### config.mk
export PLATFORM = asap7
export DESIGN_NAME = oclib_csr_select_demux
export DESIGN_NICKNAME = d
export VERILOG_FILES = /design/src/rtl/oclib_pkg.sv /design/src/rtl/oclib_csr_space_match.sv /design/src/rtl/oclib_csr_select_demux.sv
export SDC_FILE = /design/constraint.sdc
export NUM_CORES = 1
export LEC_CHECK = 0
export ABC_AREA = 1
export BUFFER_PORTS_ARGS = -buffer_cell BUFx2_ASAP7_75t_R
export CORE_AREA = 1 1 13.5 16.8
export CORNER = TC
export CTS_BUF_LIST = BUFx4_ASAP7_75t_R
export CTS_CLUSTER_SIZE = 40
export DETAILED_ROUTE_END_ITERATION = 6
export DIE_AREA = 0 0 14.5 17.8
export GPL_TIMING_DRIVEN = 1
export HOLD_SLACK_MARGIN = 3.0
export PLACE_DENSITY = 0.86
export REMOVE_ABC_BUFFERS = 1
export SLEW_MARGIN = 20
export SYNTH_ARGS = -nofsm -noshare
export SYNTH_HDL_FRONTEND = slang
export SYNTH_SLANG_ARGS = --single-unit
export TNS_END_PERCENT = 20
### constraint.sdc
# times in ps, capacitances in fF
create_clock -name clock -period 440 [get_ports clock]
set_input_delay 66 -clock clock [delete_from_list [all_inputs] [get_ports clock]]
set_output_delay 66 -clock clock [all_outputs]
set_load 5 [all_outputs]
### src/rtl/oclib_pkg.sv
// oclib_pkg: shared constants and types for the oclib CSR infrastructure.
//   BcBlockIdAny       - wildcard block ID; a block configured with it answers every block ID
//   BcSpaceIdAny       - wildcard space ID; a target configured with it accepts every space
//   csr_demux_state_e  - state encoding of the registered CSR select/demux
package oclib_pkg;

  localparam logic [31:0] BcBlockIdAny = 32'hFFFF_FFFF;
  localparam logic [3:0]  BcSpaceIdAny = 4'hF;

  typedef enum logic [1:0] {
    IDLE    = 2'd0,
    FORWARD = 2'd1,
    WAIT    = 2'd2,
    RESPOND = 2'd3
  } csr_demux_state_e;

endpackage

### src/rtl/oclib_csr_space_match.sv
// oclib_csr_space_match: combinational priority matcher of a CSR space ID
// against a packed table of per-target space IDs. The lowest-indexed entry
// that equals the space, or that holds the wildcard BcSpaceIdAny, wins.
// Ports:
//   space  in   4         space ID to look up
//   hit    out  1         at least one entry matched
//   index  out  IdxWidth  lowest matching entry (0 when no hit)
module oclib_csr_space_match
  import oclib_pkg::*;
#(
  parameter int                       NumTargets = 4,
  parameter int                       IdxWidth   = 2,
  parameter logic [NumTargets*4-1:0]  SpaceIds   = {4'd3, 4'd2, 4'd1, 4'd0}
) (
  input  logic [3:0]          space,
  output logic                hit,
  output logic [IdxWidth-1:0] index
);

  logic [NumTargets-1:0] match_s;

  // Per-entry compare against the looked-up space or the wildcard.
  always_comb begin
    match_s = {NumTargets{1'b0}};
    for (int i = 0; i < NumTargets; i++) begin
      match_s[i] = (SpaceIds[i*4 +: 4] == space) || (SpaceIds[i*4 +: 4] == BcSpaceIdAny);
    end
  end

  // Priority encode: scanning downward lets the lowest matching index overwrite the rest.
  always_comb begin
    index = {IdxWidth{1'b0}};
    for (int i = NumTargets - 1; i >= 0; i--) begin
      index = match_s[i] ? IdxWidth'(i) : index;
    end
    hit = |match_s;
  end

endmodule

### src/rtl/oclib_csr_select_demux.sv
// oclib_csr_select_demux: registered CSR entry point. Accepts one request at a
// time, qualifies it against this block's ID, routes it to the lowest-indexed
// target whose space ID matches, and returns exactly one upstream response:
// target data, an unmapped-space error, or a timeout error.
// Ports:
//   clock, reset                       clock and synchronous active-high reset
//   csrReqValid/Ready/Block/Space/...  upstream request (Ready high only when idle)
//   csrRespValid/Ready/Rdata/Error/... upstream response (Rdata is 0 on any error)
//   targetReq*                         one-hot valid plus shared registered payload
//   targetResp*                        per-target response valid/data/error
//   dropCount                          saturating count of block-mismatch drops
//   busy                               a request is in flight
module oclib_csr_select_demux
  import oclib_pkg::*;
#(
  parameter int                      NumTargets    = 4,
  parameter logic [31:0]             AnswerToBlock = oclib_pkg::BcBlockIdAny,
  parameter logic [NumTargets*4-1:0] SpaceIds      = {4'd3, 4'd2, 4'd1, 4'd0},
  parameter int                      AddressWidth  = 32,
  parameter int                      DataWidth     = 32,
  parameter int                      TimeoutCycles = 1024
) (
  input  logic                             clock,
  input  logic                             reset,
  input  logic                             csrReqValid,
  output logic                             csrReqReady,
  input  logic [31:0]                      csrReqBlock,
  input  logic [3:0]                       csrReqSpace,
  input  logic [AddressWidth-1:0]          csrReqAddress,
  input  logic                             csrReqWrite,
  input  logic [DataWidth-1:0]             csrReqWdata,
  output logic                             csrRespValid,
  input  logic                             csrRespReady,
  output logic [DataWidth-1:0]             csrRespRdata,
  output logic                             csrRespError,
  output logic                             csrRespTimeout,
  output logic [NumTargets-1:0]            targetReqValid,
  input  logic [NumTargets-1:0]            targetReqReady,
  output logic [AddressWidth-1:0]          targetReqAddress,
  output logic                             targetReqWrite,
  output logic [DataWidth-1:0]             targetReqWdata,
  input  logic [NumTargets-1:0]            targetRespValid,
  input  logic [NumTargets*DataWidth-1:0]  targetRespRdata,
  input  logic [NumTargets-1:0]            targetRespError,
  output logic [7:0]                       dropCount,
  output logic                             busy
);

  localparam int IdxWidth = (NumTargets > 1) ? $clog2(NumTargets) : 1;
  localparam int CntWidth = $clog2(TimeoutCycles) + 1;
  localparam logic [CntWidth-1:0] TimeoutLimit = CntWidth'(TimeoutCycles - 1);

  csr_demux_state_e state_r, state_n;

  logic                    req_ready_r, req_ready_n;
  logic                    resp_valid_r, resp_valid_n;
  logic [DataWidth-1:0]    resp_rdata_r, resp_rdata_n;
  logic                    resp_error_r, resp_error_n;
  logic                    resp_timeout_r, resp_timeout_n;
  logic [NumTargets-1:0]   tgt_valid_r, tgt_valid_n;
  logic                    busy_r, busy_n;
  logic [IdxWidth-1:0]     idx_r, idx_n;
  logic [AddressWidth-1:0] addr_r;
  logic                    write_r;
  logic [DataWidth-1:0]    wdata_r;
  logic [7:0]              drop_r;
  logic [CntWidth-1:0]     cnt_r, cnt_n;

  logic                    block_hit_s;
  logic                    space_hit_s;
  logic [IdxWidth-1:0]     space_idx_s;
  logic                    capture_s;
  logic                    fwd_hs_s;
  logic                    resp_hs_s;
  logic                    timeout_s;
  logic [DataWidth-1:0]    lane_rdata_s;

  oclib_csr_space_match #(
    .NumTargets (NumTargets),
    .IdxWidth   (IdxWidth),
    .SpaceIds   (SpaceIds)
  ) u_space_match (
    .space (csrReqSpace),
    .hit   (space_hit_s),
    .index (space_idx_s)
  );

  // Request qualification, handshakes with the selected target, and timeout detection.
  always_comb begin
    block_hit_s  = (AnswerToBlock == BcBlockIdAny) || (csrReqBlock == AnswerToBlock);
    capture_s    = (state_r == IDLE) && csrReqValid;
    fwd_hs_s     = targetReqReady[idx_r];
    resp_hs_s    = targetRespValid[idx_r];
    timeout_s    = (cnt_r >= TimeoutLimit);
    lane_rdata_s = targetRespRdata[idx_r*DataWidth +: DataWidth];
  end

  // Next-state logic; a handshake in the timeout cycle takes priority over the timeout.
  always_comb begin
    state_n = state_r;
    case (state_r)
      IDLE: begin
        if (csrReqValid && block_hit_s) begin
          state_n = space_hit_s ? FORWARD : RESPOND;
        end else begin
          state_n = IDLE;
        end
      end
      FORWARD: begin
        if (fwd_hs_s) begin
          state_n = WAIT;
        end else if (timeout_s) begin
          state_n = RESPOND;
        end else begin
          state_n = FORWARD;
        end
      end
      WAIT: begin
        if (resp_hs_s || timeout_s) begin
          state_n = RESPOND;
        end else begin
          state_n = WAIT;
        end
      end
      RESPOND: begin
        if (csrRespReady) begin
          state_n = IDLE;
        end else begin
          state_n = RESPOND;
        end
      end
      default: state_n = IDLE;
    endcase
  end

  // Next values of the registered outputs, derived from the upcoming state.
  always_comb begin
    idx_n          = capture_s ? space_idx_s : idx_r;
    req_ready_n    = (state_n == IDLE);
    resp_valid_n   = (state_n == RESPOND);
    busy_n         = (state_n != IDLE);
    tgt_valid_n    = {NumTargets{1'b0}};
    resp_rdata_n   = resp_rdata_r;
    resp_error_n   = resp_error_r;
    resp_timeout_n = resp_timeout_r;
    for (int i = 0; i < NumTargets; i++) begin
      tgt_valid_n[i] = (state_n == FORWARD) && (idx_n == IdxWidth'(i));
    end
    case (state_r)
      IDLE: begin
        // Only an unmapped space reaches RESPOND straight from IDLE.
        if (state_n == RESPOND) begin
          resp_rdata_n   = {DataWidth{1'b0}};
          resp_error_n   = 1'b1;
          resp_timeout_n = 1'b0;
        end else begin
          resp_rdata_n   = resp_rdata_r;
          resp_error_n   = resp_error_r;
          resp_timeout_n = resp_timeout_r;
        end
      end
      FORWARD: begin
        if (state_n == RESPOND) begin
          resp_rdata_n   = {DataWidth{1'b0}};
          resp_error_n   = 1'b1;
          resp_timeout_n = 1'b1;
        end else begin
          resp_rdata_n   = resp_rdata_r;
          resp_error_n   = resp_error_r;
          resp_timeout_n = resp_timeout_r;
        end
      end
      WAIT: begin
        if (resp_hs_s) begin
          // Read data is forced to zero whenever the target flags an error.
          resp_rdata_n   = targetRespError[idx_r] ? {DataWidth{1'b0}} : lane_rdata_s;
          resp_error_n   = targetRespError[idx_r];
          resp_timeout_n = 1'b0;
        end else if (state_n == RESPOND) begin
          resp_rdata_n   = {DataWidth{1'b0}};
          resp_error_n   = 1'b1;
          resp_timeout_n = 1'b1;
        end else begin
          resp_rdata_n   = resp_rdata_r;
          resp_error_n   = resp_error_r;
          resp_timeout_n = resp_timeout_r;
        end
      end
      RESPOND: begin
        // Response fields return to zero once the response has been taken.
        if (state_n == IDLE) begin
          resp_rdata_n   = {DataWidth{1'b0}};
          resp_error_n   = 1'b0;
          resp_timeout_n = 1'b0;
        end else begin
          resp_rdata_n   = resp_rdata_r;
          resp_error_n   = resp_error_r;
          resp_timeout_n = resp_timeout_r;
        end
      end
      default: begin
        resp_rdata_n   = {DataWidth{1'b0}};
        resp_error_n   = 1'b0;
        resp_timeout_n = 1'b0;
      end
    endcase
  end

  // Timeout counter: zero outside FORWARD/WAIT (so it is zero on entry), saturating inside.
  always_comb begin
    if (((state_r == FORWARD) || (state_r == WAIT)) &&
        ((state_n == FORWARD) || (state_n == WAIT))) begin
      cnt_n = timeout_s ? cnt_r : (cnt_r + {{(CntWidth-1){1'b0}}, 1'b1});
    end else begin
      cnt_n = {CntWidth{1'b0}};
    end
  end

  // State and registered-output flops.
  always_ff @(posedge clock) begin
    if (reset) begin
      state_r        <= IDLE;
      req_ready_r    <= 1'b1;
      resp_valid_r   <= 1'b0;
      resp_rdata_r   <= {DataWidth{1'b0}};
      resp_error_r   <= 1'b0;
      resp_timeout_r <= 1'b0;
      tgt_valid_r    <= {NumTargets{1'b0}};
      busy_r         <= 1'b0;
      cnt_r          <= {CntWidth{1'b0}};
    end else begin
      state_r        <= state_n;
      req_ready_r    <= req_ready_n;
      resp_valid_r   <= resp_valid_n;
      resp_rdata_r   <= resp_rdata_n;
      resp_error_r   <= resp_error_n;
      resp_timeout_r <= resp_timeout_n;
      tgt_valid_r    <= tgt_valid_n;
      busy_r         <= busy_n;
      cnt_r          <= cnt_n;
    end
  end

  // Request payload capture, target index, and the block-mismatch drop counter.
  always_ff @(posedge clock) begin
    if (reset) begin
      idx_r   <= {IdxWidth{1'b0}};
      addr_r  <= {AddressWidth{1'b0}};
      write_r <= 1'b0;
      wdata_r <= {DataWidth{1'b0}};
      drop_r  <= 8'd0;
    end else if (capture_s) begin
      idx_r   <= idx_n;
      addr_r  <= csrReqAddress;
      write_r <= csrReqWrite;
      wdata_r <= csrReqWdata;
      if (!block_hit_s && (drop_r != 8'd255)) begin
        drop_r <= drop_r + 8'd1;
      end else begin
        drop_r <= drop_r;
      end
    end else begin
      idx_r   <= idx_r;
      addr_r  <= addr_r;
      write_r <= write_r;
      wdata_r <= wdata_r;
      drop_r  <= drop_r;
    end
  end

  assign csrReqReady      = req_ready_r;
  assign csrRespValid     = resp_valid_r;
  assign csrRespRdata     = resp_rdata_r;
  assign csrRespError     = resp_error_r;
  assign csrRespTimeout   = resp_timeout_r;
  assign targetReqValid   = tgt_valid_r;
  assign targetReqAddress = addr_r;
  assign targetReqWrite   = write_r;
  assign targetReqWdata   = wdata_r;
  assign dropCount        = drop_r;
  assign busy             = busy_r;

endmodule
==> results of run 1 <==
## cells by family (layout without fill, tap and decap cells)
family,count (synthesis),after routing,share of synthesized area [%]
flops,121,121,37.0
xor+xnor,2,2,0.336
simple gates,200,200,19.3
compound gates,289,289,32.2
buf+inv,191,490,11.1
other cells,1,8,0.0458
## power by group
group / switching, mW / total [mW] / internal [mW]
sequential: 0.0116 / 0.386 / 0.374
clock: 0.144 / 0.232 / 0.0881
combinational: 0.202 / 0.372 / 0.170
total: 0.358 / 0.990 / 0.633
## final timing paths
path	endpoint	slack, ps	cells after the start
worst max register to register	csrRespRdata[9]	64	11
worst min register to register	cnt_r[9]	61	1
worst max-delay path	csrRespRdata[9]	64	11
worst min-delay path	targetReqAddress[28]	12	2
## per-layer routing
metal	wire length (µm)	share of wire [%]
M2	786	35
M3	983	44
M4	361	16
M5	112	5.0
M6	0	0
M7	0	0
## cells in the final DEF (no fill, tap or decap), types with 3 or more instances in the layout
cell type / n
OR2x2_ASAP7_75t_R: 34
NOR2x1_ASAP7_75t_R: 17
NAND2x1_ASAP7_75t_R: 68
AND2x2_ASAP7_75t_R: 48
BUFx3_ASAP7_75t_R: 8
OA21x2_ASAP7_75t_R: 166
INVx5_ASAP7_75t_R: 3
AO21x1_ASAP7_75t_R: 38
OAI21x1_ASAP7_75t_R: 9
BUFx4_ASAP7_75t_R: 17
AO22x1_ASAP7_75t_R: 32
TIELOx1_ASAP7_75t_R: 8
OR3x1_ASAP7_75t_R: 3
BUFx2_ASAP7_75t_R: 318
INVx6_ASAP7_75t_R: 3
AOI21x1_ASAP7_75t_R: 41
INVx1_ASAP7_75t_R: 126
NAND2x2_ASAP7_75t_R: 10
DFFHQNx1_ASAP7_75t_R: 120
INVx4_ASAP7_75t_R: 3
AND3x1_ASAP7_75t_R: 14
INVx2_ASAP7_75t_R: 5
## worst reg2reg max path: cells and delay by family (launching register included)
family,cells,stage delay (ps)
simple gates,4,109
compound gates,5,118
buf+inv,2,58
flops,1,82
## state kept, by name (all words and copies together) (netlist names)
signal	cells
idx_r	2
csrRespTimeout	1
targetReqWdata	32
busy	1
csrRespRdata	32
csrRespError	1
targetReqAddress	32
targetReqWrite	1
csrReqReady	1
cnt_r	11
state_r	2
targetReqValid	4
csrRespValid	1
## final cells by class
class / count / share of cell area [%]
Tie cell: 8 / 0.286
Sequential cell: 121 / 28.8
Inverter: 129 / 4.68
Timing Repair Buffer: 329 / 19.9
Multi-Input combinational cell: 491 / 40.4
Clock buffer: 17 / 1.42
Clock inverter: 15 / 1.70
Tap cell: 116 / 2.76
## per-stage QoR
stage               hold WS, ps  util, %  TNS [ps]  total power, mW
floorplan                  57.5        -    -15301            0.679
CTS                        9.07     62.7         0            0.997
detailed placement         60.1     60.7         0            0.773
global route               4.65     62.7         0             1.02
finish                     12.0     62.7         0            0.990
global placement           60.4     60.7         0            0.770
==> results.md, run 1 <==
Timing
* 85.4% — part of the cycle the worst path needs
* 0 — number of pins with negative max-slew slack in the final report
* 0 — number of endpoints with negative hold slack in the final report
* 2.66 GHz — Max Clock Freq
* 5.42 ps — final clock skew
* 64.2 ps — worst path setup slack after routing
* 186 ps — pin slew with the least headroom to its limit
* no — unrepaired setup endpoints after global routing
* 42.0% — Rel. slew slack
* 0 — Final setup viols
* 376 ps — time the final worst path needs with I/O delays and setup

Synthesis
* DFFHQNx1_ASAP7_75t_R — cell taking the most area after synthesis
* 37.0% — proportion of netlist area held by the largest area contributor
* 37.0% — sequential share of the synthesized area
* 0% — async set or reset register ratio after synthesis
* 0.119 µm² — average footprint of a synthesized cell
* OA21x2_ASAP7_75t_R (166), INVx1_ASAP7_75t_R (127), DFFHQNx1_ASAP7_75t_R (121), NAND2x1_ASAP7_75t_R (68), BUFx2_ASAP7_75t_R (58) — top post-synthesis cells by count
* 95.5 µm² — Synth Cell Area
* 804 — Synth Instances
* OA21x2_ASAP7_75t_R — most used standard cell by instance count after synthesis
* 121 — count of state elements after synthesis
* DFFHQNx1_ASAP7_75t_R — primary flip-flop cell chosen by synthesis mapping
* DFFHQNx1_ASAP7_75t_R (37%), OA21x2_ASAP7_75t_R (18%), NAND2x1_ASAP7_75t_R (6.2%) — top area cells in the synthesized netlist
* 1 — count of warnings emitted by yosys
* 29 — number of distinct library cells after synthesis

Layout
* 0 — count of antenna diodes in the layout
* 35.3 µm² — FF/Latch Area
* 28.3% — Synth-to-Final Area Change
* 56.7% — share of cells above drive strength 1
* 49.5 µm² — area taken by multi-input logic gates
* 1342 — final-stage net count
* 122 µm² — final instance area
* 1050 — number of fill cells
* 1226 — number of standard cells in the final layout excluding fillers

GRT
* 6.92% — M4 Track Usage GR
* 7415 — number of global-route vias before repair
* 0 — Overflow after GRT
* 3540 µm — wire length of the first global-routing pass
* 10.5% — Total Routing Usage GR
* 67 — maximum number of pins on one net before global-route repair
* 21.9% — GR M2 Demand/Resource
* M2 — busiest metal layer after global routing
* 19.4% — M3 global-route usage

CTS
* 4 — H-tree levels
* 2 — buffer levels on the longest clock path
* 121 — count of clock tree sinks
* done — CTS tree
* 74 ps — Worst-Skew Late Latency
* 17 — Num CTS Buffers
* 25 ps — Clk pin slew, worst setup/hold paths
* BUFx4_ASAP7_75t_R — clk root buf
* 0 — CTS resizes
* 0 — number of buffers inserted to repair setup after CTS
* 0 — quantity of hold-fixing buffers added after cts

Placement
* 318 — number of port buffers
* 119 µm² — standard cell area after detailed placement
* 82.3 ps — pre-CTS worst setup slack
* 0.574 — routability cong.
* 1740 µm — HPWL after DPL
* 1194 — DP Cell Count

Route
* 7640 — via count
* 0 — detailed-route DRC error count
* 6.23 — routed vias/inst
* 4 — DRT Pass-1 Iters
* 1.83 µm — routed wire length per instance
* 145 — detailed router's first-iteration violation count
* 2240 µm — routed wire length
* 0 — antenna-violating nets left

Critical path
* DFFHQNx2_ASAP7_75t_R — slowest CP cell
* 506 ps — required time of the worst setup path
* idx_r[0] — worst setup path startpoint
* reg2reg — Critical Setup Path Class
* INVx5 > AND2x4 > NOR2x2 > AO21x1 > NAND2x1 > AOI21x1 > AOI21x1 > AOI21x1 > BUFx10 > NAND2x1 > AOI21x1 — critical-path cell list
* 2 — Bufs and invs on worst path
* idx_r[0] — Crit Reg-Reg Startpoint
* compound AO/OA/AOI/OAI gates — Largest delay share family, worst path
* flop — startpoint types
* 32 — worst-path fanout max
* 441 ps — data arrival time of the critical path
* flop — kind of capture point of the worst setup path
* AOI21x1_ASAP7_75t_R — Crit path top cell by count
* 82 ps — CP max stage delay

Die
* 48.9% — effective utilization at floorplan
* 359 — io pins
* 14.5 µm — die extent in x
* 17.8 µm — die height
* 258 µm² — total die area
* 195 µm² — core region area
* 58 — # rows

Power
* 111 nW — leakage power figure
* 2.40 mV — largest vdd supply drop
* 8090 nW/µm² — power density over the cells

Min path
* in2reg — path type of the worst min-delay path
* csrReqAddress[28] — start point of the worst min-delay path

Job
* 0 — maxcap violations

Outcome
* finished, final reports clean — result of the run

(Power assumes the default switching activity.)
==> inputs of run 2 (changes only) <==
BUFFER_PORTS_ARGS = not set   (was -buffer_cell BUFx2_ASAP7_75t_R)
CAP_MARGIN = 20   (was not set)
CORE_AREA = 1 1 12.4 15.5   (was 1 1 13.5 16.8)
DIE_AREA = 0 0 13.4 16.5   (was 0 0 14.5 17.8)
DONT_BUFFER_PORTS = 1   (was not set)
PLACE_DENSITY = 0.79   (was 0.86)
RECOVER_POWER = 25   (was not set)
==> results.md, run 2 (same netlist as run 1, synthesis figures left out) <==
Route
* 2140 µm — routed wire length, was 2240 µm
* 6782 — via count, was 7640
* 2.21 µm — routed wire length per instance, was 1.83 µm
* 690 µm — detailed-routing wirelength on M2, was 786 µm
* 0 — detailed-route DRC error count, unchanged
* 128 — detailed router's first-iteration violation count, was 145
* 934 µm — M3 routed wirelength, was 983 µm
* 364 µm — routed wl M4, was 361 µm
* 0 — antenna-violating nets left, unchanged
* 7.02 — routed vias/inst, was 6.23
* 3 — DRT Pass-1 Iters, was 4

Die
* 13.4 µm — die extent in x, was 14.5 µm
* 162 µm² — core region area, was 195 µm²
* 16.5 µm — die height, was 17.8 µm
* 58.8% — effective utilization at floorplan, was 48.9%
* 53 — # rows, was 58
* 221 µm² — total die area, was 258 µm²
* 359 — io pins, unchanged

Min path
* in2reg — path type of the worst min-delay path, unchanged
* 2 — count of cells along the worst hold path, unchanged

CTS
* 17 — Num CTS Buffers, unchanged
* 67 — quantity of hold-fixing buffers added after cts, was 0
* BUFx4_ASAP7_75t_R — clk root buf, unchanged
* 4 — H-tree levels, unchanged
* 0 — CTS resizes, unchanged
* done — CTS tree, unchanged
* 25 ps — Clk pin slew, worst setup/hold paths, about the same
* 0 — number of buffers inserted to repair setup after CTS, unchanged
* 2 — buffer levels on the longest clock path, unchanged
* 121 — count of clock tree sinks, unchanged
* 74 ps — Worst-Skew Late Latency, about the same

Timing
* 65.3 ps — worst path setup slack after routing, was 64.2 ps
* 0 — Final setup viols, unchanged
* 5.38 ps — final clock skew, was 5.42 ps
* 2.67 GHz — Max Clock Freq, was 2.66 GHz
* no — unrepaired setup endpoints after global routing, unchanged
* 85.2% — part of the cycle the worst path needs, was 85.4%
* 28.6% — Rel. slew slack, was 42.0%
* 228 ps — pin slew with the least headroom to its limit, was 186 ps
* 0 ps — aggregate negative setup slack, unchanged
* 0 — number of endpoints with negative hold slack in the final report, unchanged
* 0 — number of pins with negative max-slew slack in the final report, unchanged
* 375 ps — time the final worst path needs with I/O delays and setup, was 376 ps

Job
* 0 — maxcap violations, unchanged

Outcome
* finished, final reports clean — result of the run, unchanged

Placement
* 0.590 — routability cong., was 0.574
* 1600 µm — HPWL after DPL, was 1740 µm
* 67.7 ps — pre-CTS worst setup slack, was 82.3 ps
* 94.8 µm² — standard cell area after detailed placement, was 119 µm²
* 0 — number of port buffers, was 318

Layout
* OA21x2_ASAP7_75t_R (166), INVx1_ASAP7_75t_R (126), DFFHQNx1_ASAP7_75t_R (120) — commonest cells after routing, fill and taps aside, was BUFx2_ASAP7_75t_R (318), OA21x2_ASAP7_75t_R (166), INVx1_ASAP7_75t_R (126)
* OA21x2_ASAP7_75t_R — most common cell after layout, fill and taps aside, was BUFx2_ASAP7_75t_R
* 9.04% — Synth-to-Final Area Change, was 28.3%
* 0 — count of antenna diodes in the layout, unchanged
* 104 µm² — final instance area, was 122 µm²
* 1092 — final-stage net count, was 1342
* 44.1% — share of cells above drive strength 1, was 56.7%

Critical path
* flop — startpoint types, unchanged
* 11 — worst r2r path cells, unchanged
* reg2reg — Critical Setup Path Class, unchanged
* 18 — worst-path fanout max, was 32
* NOR2x2 > NAND2x1 > NOR2x1 > AOI21x1 > NAND2x1 > AOI21x1 > AOI21x1 > AOI21x1 > BUFx3 > NAND2x1 > AOI21x1 — critical-path cell list, was INVx5 > AND2x4 > NOR2x2 > AO21x1 > NAND2x1 > AOI21x1 > AOI21x1 > AOI21x1 > BUFx10 > NAND2x1 > AOI21x1
* cnt_r[4] — worst setup path startpoint, was idx_r[0]
* flop — kind of capture point of the worst setup path, unchanged
* csrRespRdata[31] — worst setup path endpoint, was csrRespRdata[9]
* cnt_r[4] — Crit Reg-Reg Startpoint, was idx_r[0]
* AOI21x1_ASAP7_75t_R — Crit path top cell by count, unchanged
* csrRespRdata[31] — Reg-to-Reg End, was csrRespRdata[9]
* 65 ps — Worst R2R Setup Slack, was 64 ps
* DFFHQNx1_ASAP7_75t_R — slowest CP cell, was DFFHQNx2_ASAP7_75t_R
* 430 ps — data arrival time of the critical path, was 441 ps
* 71 ps — CP max stage delay, was 82 ps
* 495 ps — required time of the worst setup path, was 506 ps

Power
* 90.1 nW — leakage power figure, was 111 nW
* 2.98 mV — largest vdd supply drop, was 2.40 mV
* 9070 nW/µm² — power density over the cells, was 8090 nW/µm²

GRT
* 11.4% — Total Routing Usage GR, was 10.5%
* 0 — Overflow after GRT, unchanged
* 3250 µm — wire length of the first global-routing pass, was 3540 µm
* 70 — maximum number of pins on one net before global-route repair, was 67
* 6809 — number of global-route vias before repair, was 7415

run 2: cell types whose count changed in the layout (fill, tap and decap cells not counted), moves of 2 or more:
cell / delta
INVx2_ASAP7_75t_R: -3
BUFx2_ASAP7_75t_R: -250
BUFx16f_ASAP7_75t_R: +2
INVx6_ASAP7_75t_R: +2
run 2: routing by layer:
metal / part of all wire (%) / track usage (%) / vias to the layer above
M7: 0 / 0 / -
M6: 0 / 0 / 0
M5: 6.8 / 5.02 / 2
M4: 17 / 7.40 / 154
M3: 44 / 21.8 / 639
M2: 32 / 22.2 / 3333
M1: - / - / 2654
run 2: power breakdown:
group	switching, mW	internal (mW)	total [mW]
clock network	0.145	0.0921	0.237
logic	0.190	0.130	0.321
registers	0.0123	0.374	0.386
run 2: critical path, delay by kind of cell, from the launching register on:
kind                   cells  cell delay [ps]
AOI/OAI and AO/OA          5              126
buffers and inverters      1               54
DFF                        1               71
and+or+nand+nor            5               93
run 2: worst min path at each step:
stage                     slack, ps         startpoint                   end
after global placement           61           cnt_r[9]              cnt_r[9]
after detailed placement         60           cnt_r[9]              cnt_r[9]
after floorplan                  58           cnt_r[9]              cnt_r[9]
final                            12    csrReqWdata[18]    targetReqWdata[18]
after CTS                         3              reset              cnt_r[9]
after global routing              5  csrReqAddress[23]  targetReqAddress[23]
run 2: cell type report:
type                    instances  area (µm²)
inverters                     129        5.73
tie cells                       8       0.350
well taps                     106        3.09
clock buffers                  18        1.84
multi-input cells             491        49.5
flip-flops and latches        121        35.3
fillers                       837        58.2
repair buffers                 79        6.44
clock inverters                14        1.85
run 2: per-stage QoR:
step	utilization [%]	hold slack (ps)	instances	total power, mW
6_report	64.2	12.0	966	0.944
3_3_place_gp	58.4	60.5	864	0.700
3_5_place_dp	58.4	60.2	864	0.705
5_1_grt	64.2	5.13	966	0.971
2_1_floorplan	-	57.5	749	0.679
4_1_cts	63.7	3.13	963	0.946
